## config.mk

```make
export PLATFORM = asap7
export DESIGN_NAME = note_sequencer
export DESIGN_NICKNAME = d
export VERILOG_FILES = /design/src/rtl/note_sequencer.sv
export SDC_FILE = /design/constraint.sdc
export NUM_CORES = 1
export LEC_CHECK = 0
export BUFFER_PORTS_ARGS = -buffer_cell BUFx2_ASAP7_75t_R
export CAP_MARGIN = 20
export CORE_UTILIZATION = 25
export CORNER = WC
export CTS_CLUSTER_DIAMETER = 50
export DETAILED_ROUTE_END_ITERATION = 7
export PLACE_DENSITY_LB_ADDON = 0.1
export SLEW_MARGIN = 0
export SYNTH_ARGS = -nofsm -noshare
export SYNTH_HDL_FRONTEND = slang
export SYNTH_SLANG_ARGS = --single-unit
```

## constraint.sdc

```tcl
# times in ps, capacitances in fF
create_clock -name CLK -period 765 [get_ports CLK]
set_clock_uncertainty 5 [all_clocks]
set_input_delay 38.25 -clock CLK [delete_from_list [all_inputs] [get_ports CLK]]
set_output_delay 38.25 -clock CLK [all_outputs]
set_load 1 [all_outputs]
```

## src/rtl/note_sequencer.sv

```systemverilog
// note_sequencer: FIFO-buffered melody player driving the speaker driver's 8-bit note code.
// Define NOTE_SEQ_GAP_EN to compile in a silent GAP state of GAP_TICKS ticks after every note.
module note_sequencer #(
    parameter int DEPTH     = 16,
    parameter int TICK_DIV  = 1000000,
    parameter int GAP_TICKS = 2
) (
    input  logic                   CLK,
    input  logic                   RST,
    input  logic                   WR,
    input  logic [15:0]            WR_DATA,
    input  logic                   STOP,
    output logic [7:0]             NOTE,
    output logic                   BUSY,
    output logic                   EMPTY,
    output logic                   FULL,
    output logic [$clog2(DEPTH):0] COUNT,
    output logic                   OVF
);
    localparam int AW = $clog2(DEPTH);
    localparam int CW = AW + 1;
    localparam int PW = (TICK_DIV > 1) ? $clog2(TICK_DIV) : 1;
    localparam logic [PW-1:0] PRESC_LAST = PW'(TICK_DIV - 1);
    localparam logic [CW-1:0] COUNT_FULL = CW'(DEPTH);

    localparam logic [1:0] S_IDLE = 2'd0;
    localparam logic [1:0] S_PLAY = 2'd1;
`ifdef NOTE_SEQ_GAP_EN
    localparam logic [1:0] S_GAP  = 2'd2;
    localparam bit         GAP_ON = (GAP_TICKS > 0);
    localparam logic [8:0] GAP_LOAD = 9'(GAP_TICKS);
`else
    // Without the gap feature GAP_TICKS has no effect.
    localparam bit         GAP_ON = 1'b0 & (GAP_TICKS != 0);
`endif

    logic [15:0]   mem_q [DEPTH];
    logic [AW-1:0] wr_ptr_q, wr_ptr_d;
    logic [AW-1:0] rd_ptr_q, rd_ptr_d;
    logic [CW-1:0] count_q, count_d;
    logic          empty_q, empty_d;
    logic          full_q, full_d;
    logic          ovf_q, ovf_d;

    logic [1:0]    state_q, state_d;
    logic [7:0]    note_q, note_d;
    logic          busy_q, busy_d;
    logic [PW-1:0] presc_q, presc_d;
    logic [8:0]    rem_q, rem_d;
`ifdef NOTE_SEQ_GAP_EN
    logic [8:0]    gap_q, gap_d;
`endif

    logic          push;
    logic          pop;
    logic          do_load;
    logic          wrap;
    logic [15:0]   head;
    logic [8:0]    head_ticks;

    assign head       = mem_q[rd_ptr_q];
    assign head_ticks = (head[7:0] == 8'h00) ? 9'd256 : {1'b0, head[7:0]};
    assign push       = WR && !full_q && !STOP;
    assign wrap       = (presc_q == PRESC_LAST);

    always_comb begin
        wr_ptr_d = wr_ptr_q;
        rd_ptr_d = rd_ptr_q;
        count_d  = count_q;
        ovf_d    = ovf_q;
        if (STOP) begin
            wr_ptr_d = '0;
            rd_ptr_d = '0;
            count_d  = '0;
            ovf_d    = 1'b0;
        end else begin
            wr_ptr_d = wr_ptr_q + AW'(push);
            rd_ptr_d = rd_ptr_q + AW'(pop);
            count_d  = count_q + CW'(push) - CW'(pop);
            if (WR && full_q) begin
                ovf_d = 1'b1;
            end
        end
        empty_d = (count_d == '0);
        full_d  = (count_d == COUNT_FULL);
    end

    always_comb begin
        state_d = state_q;
        note_d  = note_q;
        busy_d  = busy_q;
        presc_d = presc_q;
        rem_d   = rem_q;
        do_load = 1'b0;
`ifdef NOTE_SEQ_GAP_EN
        gap_d   = gap_q;
`endif
        case (state_q)
            S_PLAY: begin
                presc_d = wrap ? '0 : presc_q + PW'(1);
                if (wrap) begin
                    if (rem_q == 9'd1) begin
                        if (GAP_ON) begin
`ifdef NOTE_SEQ_GAP_EN
                            state_d = S_GAP;
                            note_d  = 8'h00;
                            gap_d   = GAP_LOAD;
`endif
                        end else if (!empty_q) begin
                            do_load = 1'b1;
                        end else begin
                            state_d = S_IDLE;
                            note_d  = 8'h00;
                            busy_d  = 1'b0;
                        end
                    end else begin
                        rem_d = rem_q - 9'd1;
                    end
                end
            end
`ifdef NOTE_SEQ_GAP_EN
            S_GAP: begin
                presc_d = wrap ? '0 : presc_q + PW'(1);
                if (wrap) begin
                    if (gap_q == 9'd1) begin
                        if (!empty_q) begin
                            do_load = 1'b1;
                        end else begin
                            state_d = S_IDLE;
                            busy_d  = 1'b0;
                        end
                    end else begin
                        gap_d = gap_q - 9'd1;
                    end
                end
            end
`endif
            default: begin
                note_d  = 8'h00;
                busy_d  = 1'b0;
                presc_d = '0;
                rem_d   = '0;
                if (!empty_q) begin
                    do_load = 1'b1;
                end
            end
        endcase

        if (do_load) begin
            state_d = S_PLAY;
            note_d  = head[15:8];
            busy_d  = 1'b1;
            presc_d = '0;
            rem_d   = head_ticks;
        end

        // STOP overrides any load or count decided above.
        pop = do_load && !STOP;
        if (STOP) begin
            state_d = S_IDLE;
            note_d  = 8'h00;
            busy_d  = 1'b0;
            presc_d = '0;
            rem_d   = '0;
`ifdef NOTE_SEQ_GAP_EN
            gap_d   = '0;
`endif
        end
    end

    always_ff @(posedge CLK) begin
        if (RST) begin
            wr_ptr_q <= '0;
            rd_ptr_q <= '0;
            count_q  <= '0;
            empty_q  <= 1'b1;
            full_q   <= 1'b0;
            ovf_q    <= 1'b0;
            state_q  <= S_IDLE;
            note_q   <= 8'h00;
            busy_q   <= 1'b0;
            presc_q  <= '0;
            rem_q    <= '0;
`ifdef NOTE_SEQ_GAP_EN
            gap_q    <= '0;
`endif
        end else begin
            wr_ptr_q <= wr_ptr_d;
            rd_ptr_q <= rd_ptr_d;
            count_q  <= count_d;
            empty_q  <= empty_d;
            full_q   <= full_d;
            ovf_q    <= ovf_d;
            state_q  <= state_d;
            note_q   <= note_d;
            busy_q   <= busy_d;
            presc_q  <= presc_d;
            rem_q    <= rem_d;
`ifdef NOTE_SEQ_GAP_EN
            gap_q    <= gap_d;
`endif
        end
    end

    always_ff @(posedge CLK) begin
        if (push && !RST) begin
            mem_q[wr_ptr_q] <= WR_DATA;
        end
    end

    assign NOTE  = note_q;
    assign BUSY  = busy_q;
    assign EMPTY = empty_q;
    assign FULL  = full_q;
    assign COUNT = count_q;
    assign OVF   = ovf_q;

endmodule

```

==> results.md, run 1 <==
- Hold Fails Final Rpt: 0
- CTS root buf: BUFx8
- Hold Crit Class: input port to flop
- Vias: approximately 14,000
- Leak: between 2000 and 3000 nW
- DR WL/cell: approximately 2.7 um
- Cells after DPL: 1,909
- TNS Setup: 0 ps
- Crit-path max FO: 3
- Tcrit/Tclk final: slightly below 100%
- WL M2: roughly 2400 um
- Post-layout minimum cycle time: around 740 ps
- Fin cells: 1,993
- Power Dens Cells: between 3000 and 4000 nW/um2
- Cell row count: approximately 110
- Proportion of layout cells with a drive suffix above 1: a little over a quarter
- Total grt overflow: 0
- Area of the core: about 840 um2
- Final wirelength: approximately 5400 um
- Worst hold stages: 3
- Vias in the first global route: 12,956
- Post-DRT Antenna Nets: 0
- Reg2Reg Setup Slack: 29 ps
- Die width: 31.0 um
- Die area: 964 um2
- Post-CTS Resized: 0
- Ant. Diodes: 0
- Tot GR Track Use: roughly 6.6%
- R2r endpoint: FULL$_SDFF_PP0_
- Cell Area, Synth: ~210 um2
- Syn-to-layout area delta: 8.54%
- CTS H-tree depth: 1
- CP Class: flop to flop
- Synth Instances: 1,690
- Worst r2r src: presc_q[17]$_SDFF_PP0_
- Setup crit end kind: flop
- Req. time, crit path: just under 900 ps
- Number of detailed-route iterations in the first pass: 4
- Critical Path Sink: FULL$_SDFF_PP0_
- CTS buffer count: 22
- Status: complete, no violations
- Design area: 229 um2
- Final net count: 1,732
- Final Power: around 0.00086 W
- Final Wtd Congestion: ~0.54
- Actual slew at the worst max-slew pin: around 270 ps
- Max transition margin: around 14%
- Asr flop ratio synth: 0%
- CTS max path bufs: 3
- CTS tree: done
- Hold_buf cts: 45
- Ys flop type: DFFHQNx1
- Clock-pin slew on the worst setup and hold paths: ~22 ps
- CTS sink count: a little over 300
- Fin. max-slew vios: 0
- Starting Density: between 20% and 30%
- R2R cell count: 13
- Net count after synthesis: 1,711
- # IOs: 37
- I/O Buffers: 36
- Worst Path Arrival: roughly 850 ps
- Max-cap check violation count: 0
- Synth warn: 1
- Post-CTS setup buffers: 0
- Remaining DRCs: 0
- Mean Syn Cell Area: roughly 0.12 um2
- First-pass GRT wire length: between 7000 and 8000 um
- Startpoint Class: flop
- Peak supply drop: 0.00140 V
- Final WS setup: approximately 29 ps
- Pre-CTS setup slack: about 33 ps
- Largest net degree at the start of global routing: 62
- Setup violations, final: 0
- Vias/cell: 7.15
- M4 routed WL: about 170 um
- #FFs+latches synth: roughly 310
- Worst skew pair latency: 134 ps
- DRT iter0 DRCs: around 380
- Detailed Place HPWL: 3290 um
- Die Ht: just over 30 um
- Netlist cell types: 31
- M3 wire len: roughly 2600 um
- Post-DP Area: 216 um2
- Crit path from: presc_q[17]$_SDFF_PP0_
- Fmax: 1360 MHz
- Sequential share of the synthesized area: between 40 and 50%
- RSZ-0062 raised after global routing: false
cell usage after synthesis (all sizes together) (4+ instances only):
library cell | count | area share, %
AND5 | 5 | 0.28
OR2 | 10 | 0.43
AOI21 | 6 | 0.33
OA211 | 131 | 7.2
INV | 166 | 3.4
NAND2 | 191 | 7.9
AO21 | 239 | 9.9
AO32 | 4 | 0.22
OA33 | 14 | 0.97
NOR2 | 215 | 8.9
OR5 | 5 | 0.30
AND4 | 14 | 0.68
BUF | 132 | 4.6
AND3 | 63 | 2.7
DFFHQN | 311 | 43
OAI21 | 6 | 0.33
OA21 | 74 | 3.6
XOR2 | 5 | 0.38
OR3 | 46 | 1.9
XNOR2 | 14 | 1.1
OR4 | 5 | 0.25
AND2 | 30 | 1.2
layout make-up:
| type | count | area [um2] |
|---|---|---|
| fillers | 3847 | 609 |
| multi-input cells | 1081 | 104 |
| flip-flops and latches | 311 | 90.8 |
| repair buffers | 129 | 10.2 |
| clock buffers | 34 | 8.72 |
| well taps | 268 | 7.81 |
| inverters | 166 | 7.29 |
| clock inverters | 4 | 0.612 |
per-layer routing:
| metal | up-vias | share of wire [%] | track usage, % |
|---|---|---|---|
| M4 | 93 | 3.2 | 0.843 |
| M6 | 0 | 0 | 0 |
| M3 | 397 | 49 | 13.7 |
| M1 | 5663 | - | - |
| M7 | - | 0 | 0 |
| M5 | 0 | 2.8 | 1.34 |
| M2 | 8091 | 45 | 15.9 |
worst min-delay path by stage:
| stage | from | to | slack [ps] |
|---|---|---|---|
| after global placement | mem_q[6][2]$_DFFE_PP_ | mem_q[6][2]$_DFFE_PP_ | 91 |
| final | WR_DATA[13] | mem_q[14][13]$_DFFE_PP_ | 5 |
| after detailed placement | mem_q[6][6]$_DFFE_PP_ | mem_q[6][6]$_DFFE_PP_ | 91 |
| after CTS | WR_DATA[15] | mem_q[12][15]$_DFFE_PP_ | 1 |
| after floorplan | WR_DATA[0] | mem_q[13][0]$_DFFE_PP_ | 46 |
| after global routing | WR_DATA[9] | mem_q[7][9]$_DFFE_PP_ | 0.1 |
state kept, by name (all words and copies together) (netlist names), 4 cells and up:
name / count
wr_ptr_q: 4
presc_q: 20
rem_q: 9
NOTE: 8
rd_ptr_q: 4
mem_q: 256
COUNT: 5
kinds of logic after synthesis:
kind of cell / share of synthesized area, %
xor+xnor: 1.44
buf+inv: 8.01
compound gates: 22.9
simple gates: 24.6
flops: 43.0
fa+ha+maj: 0.0968
worst max-delay path, stage by stage (launching register included):
cell,delay [ps]
DFFHQNx1,94
NOR2x1,30
AND5x1,66
AND5x2,69
AO31x2,39
AND2x4,32
XNOR2x2,52
OR3x1,53
FAx1,58
XNOR2x2,71
XNOR2x2,46
NOR2x1,18
AO21x1,37
OA211x2,54
stage by stage:
stage | hold slack (ps) | util, %
after floorplan | 46.0 | -
after global placement | 91.1 | 25.8
after detailed placement | 90.5 | 25.8
after CTS | 1.24 | 27.3
after global routing | 0.0982 | 27.3
final | 4.51 | 27.3
power breakdown:
part           internal [W]  switching, W  leakage [nW]
Clock              0.000188      0.000145           192
Sequential         0.000401     0.0000112           966
Combinational     0.0000576     0.0000517          1790
placed cells by master, fill, tap and decap left out, types with 11 or more instances in the layout:
master      n
NAND2x1   191
OA33x2     14
AND3x1     57
AND4x1     14
OA211x2   131
AND2x2     29
AO21x1    239
NOR2x1    215
OR3x1      46
DFFHQNx1  308
INVx1     164
BUFx3      11
XNOR2x2    14
BUFx2     110
OA21x2     74
BUFx16f    20
No activity file was read; power rests on OpenSTA's default activity.
==> inputs of run 2 (changes only) <==
--- a/config.mk
+++ b/config.mk
@@ -8,4 +8,6 @@
 export BUFFER_PORTS_ARGS = -buffer_cell BUFx2_ASAP7_75t_R
 export CAP_MARGIN = 20
+export CELL_PAD_IN_SITES_DETAIL_PLACEMENT = 1
+export CELL_PAD_IN_SITES_GLOBAL_PLACEMENT = 1
 export CORE_UTILIZATION = 25
 export CORNER = WC
==> constraint.sdc (replaced) <==
# times in ps, capacitances in fF
create_clock -name CLK -period 765 [get_ports CLK]
set_clock_uncertainty 5 [all_clocks]
set_input_delay 114.75 -clock CLK [delete_from_list [all_inputs] [get_ports CLK]]
set_output_delay 114.75 -clock CLK [all_outputs]
set_load 1 [all_outputs]
==> run 2 against run 1 <==
Final cell count decreased by 2.3%. Register-to-register slack got worse by 2 ps. First-iteration DRC count decreased by 33%. Critical path depth unchanged. Count of clock-buffer cells in the layout unchanged. Core utilization decreased by 0.32 points. Sequential cell count unchanged. Wire length increased by 1.1%. Maximum frequency decreased by 0.31%. Hold slack improved by 36 ps. Non-clock buffer count decreased by 46.
==> results.md, run 2 (synthesis gave the netlist of run 1 again) <==
- CTS buffer count: 22 (unchanged)
- Busiest grt layer: M2
- RSZ-0062 raised after global routing: false
- Leak: 2930 nW (-0.76%)
- CTS max path bufs: 3 (unchanged)
- Max transition margin: 13.8% (-0.59 points)
- DR WL/cell: 2.78 um (+3.4%)
- Hold Fails Final Rpt: 0 (unchanged)
- Most flops, register: mem_q
- Area of the core: 838 um2 (unchanged)
- Switching share of power: 24.0% (-0.28 points)
- M3 GRT Util: 14.1% (+0.36 points)
- Hold Path Sink: OVF$_SDFFE_PP0P_
- Die area: 964 um2 (unchanged)
- R2r endpoint: EMPTY$_SDFF_PP1_
- CTS tree: done
- Setup violations, final: 0 (unchanged)
- Hold Crit Class: input port to flop
- Power Dens Cells: 3850 nW/um2 (+2.7%)
- Total grt overflow: 0 (unchanged)
- Final Wtd Congestion: 0.531 (-2.4%)
- Pint: 0.000659 W (+1.9%)
- Actual slew at the worst max-slew pin: 276 ps (+1.89 ps)
- M3 wire len: 2670 um (+1.6%)
- Hold path startpoint: WR
- Syn-to-layout area delta: 7.26%
- Crit-path max FO: 3 (unchanged)
- Tcrit/Tclk final: 96.6% (+0.30 points)
- Reg2Reg Setup Slack: 26 ps (-2 ps)
- Switching power: 0.000208 W (+0.35%)
- Largest net degree at the start of global routing: 90 (+45%)
- Max reg flops: 256 (unchanged)
- Vias in the first global route: 13,027 (+0.55%)
- Flop pwr share: 47.5% (-0.7 points)
- Most common cell after layout, fill and taps aside: DFFHQNx1
- Post-CTS Resized: 0 (unchanged)
- Die width: 31.0 um (unchanged)
- CTS sink count: 311 (unchanged)
- CP Class: flop to flop
- Vias/cell: 7.16 (+0.18%)
- I/O Buffers: 36 (unchanged)
- First-pass GRT wire length: 7920 um (+1.3%)
- TNS Setup: 0 ps (unchanged)
- # IOs: 37 (unchanged)
- Status: complete, no violations
- Starting Density: 25.2% (unchanged)
- R2R cell count: 13 (unchanged)
- Hold_buf cts: 0 (-100%)
- Max-cap check violation count: 0 (unchanged)
- Ant. Diodes: 0 (unchanged)
- Fin. max-slew vios: 0 (unchanged)
- CTS root buf: BUFx8
- M2 Resource Use GR: 15.8% (-0.025 points)
- Worst skew pair latency: 134 ps (about the same)
- Vias: 13,947 (-2.1%)
- Most frequent cells in the layout: 308 x DFFHQNx1, 239 x AO21x1, 215 x NOR2x1, 191 x NAND2x1, 164 x INVx1
- Final wirelength: 5420 um (+1.1%)
- Peak supply drop: 0.00170 V (+21%)
- M4 routed WL: 169 um (unchanged)
- Startpoint Class: flop
- WL M2: 2450 um (+1.4%)
- Post-CTS setup buffers: 0 (unchanged)
- Worst hold stages: 3 (unchanged)
- Cell row count: 107 (unchanged)
- Clock power frac: 40.1% (+1.3 points)
- Routing usage on M4: 0.955% (+0.11 points)
- Worst r2r src: presc_q[17]$_SDFF_PP0_
- Final Power: 0.000870 W (+1.5%)
- DRT iter0 DRCs: 252 (-33%)
- Tot GR Track Use: 6.65% (+0.066 points)
- Clock-pin slew on the worst setup and hold paths: 22 ps (about the same)
- Number of detailed-route iterations in the first pass: 3 (-1)
- Proportion of layout cells with a drive suffix above 1: 24.8% (-2.0 points)
- Comb pwr share: 12.4% (-0.6 points)
- CTS H-tree depth: 1 (unchanged)
- Die Ht: 31.0 um (unchanged)
- Post-layout minimum cycle time: 739 ps (+2.30 ps)
- Detailed Place HPWL: 3360 um (+2.1%)
- Fmax: 1350 MHz (-0.31%)
- Largest registers: mem_q: 256 flops, presc_q: 20 flops, rem_q: 9 flops
- Worst Path Arrival: 858 ps (+4 ps)
- Setup crit end kind: flop
- Post-DRT Antenna Nets: 0 (unchanged)
- Final net count: 1,686 (-2.7%)
- Req. time, crit path: 884 ps (+2 ps)
- Remaining DRCs: 0 (unchanged)
[run 2: layout make-up]
type,instances,area [um2]
clock buffers,34,9.26
multi-input cells,1081,104
repair buffers,83,6.87
well taps,268,7.81
fillers,4303,612
inverters,166,7.29
flip-flops and latches,311,90.8
clock inverters,5,0.685
[run 2: metal layers]
metal / part of all wire [%] / vias to the layer above
M1: - / 5572
M2: 45 / 8001
M3: 49 / 297
M4: 3.1 / 77
M5: 2.4 / 0
M6: 0 / 0
M7: 0 / -
[run 2: metrics by stage]
step	worst slack, ps	hold WS, ps	area (um2)	std cells	util (%)
2_1_floorplan	3.43	88.5	211	1690	-
3_3_place_gp	24.8	91.4	216	1909	25.8
3_5_place_dp	25.4	91.0	216	1909	25.8
4_1_cts	19.9	30.8	226	1948	27.0
5_1_grt	0.113	32.7	226	1948	27.0
6_report	26.2	40.3	226	1948	27.0
[run 2: critical path, stage by stage (launching register included)]
cell	delay [ps]
DFFHQNx1	94
NOR2x1	29
AND5x1	66
AND5x2	70
AO31x2	40
AND2x4	30
XNOR2x2	52
OR3x1	54
FAx1	59
XNOR2x2	71
XNOR2x2	46
NOR2x1	19
AO21x1	36
OA211x2	55
[run 2: worst max path at each step]
| stage | startpoint | endpoint | slack (ps) | cells after the start |
|---|---|---|---|---|
| final | presc_q[17]$_SDFF_PP0_ | EMPTY$_SDFF_PP1_ | 26 | 13 |
| after global placement | presc_q[17]$_SDFF_PP0_ | EMPTY$_SDFF_PP1_ | 25 | 13 |
| after global routing | presc_q[17]$_SDFF_PP0_ | EMPTY$_SDFF_PP1_ | 0.1 | 13 |
| after detailed placement | presc_q[17]$_SDFF_PP0_ | EMPTY$_SDFF_PP1_ | 25 | 13 |
| after floorplan | presc_q[18]$_SDFF_PP0_ | EMPTY$_SDFF_PP1_ | 3 | 14 |
| after CTS | presc_q[17]$_SDFF_PP0_ | EMPTY$_SDFF_PP1_ | 20 | 13 |
[run 2: power by group through the flow]
stage	logic (W)	clock network [W]	registers (W)
floorplan	0.0000937	0	0.000423
global placement	0.000109	0	0.000425
detailed placement	0.000109	0	0.000425
CTS	0.000110	0.000358	0.000413
global route	0.000115	0.000370	0.000414
finish	0.000108	0.000349	0.000413
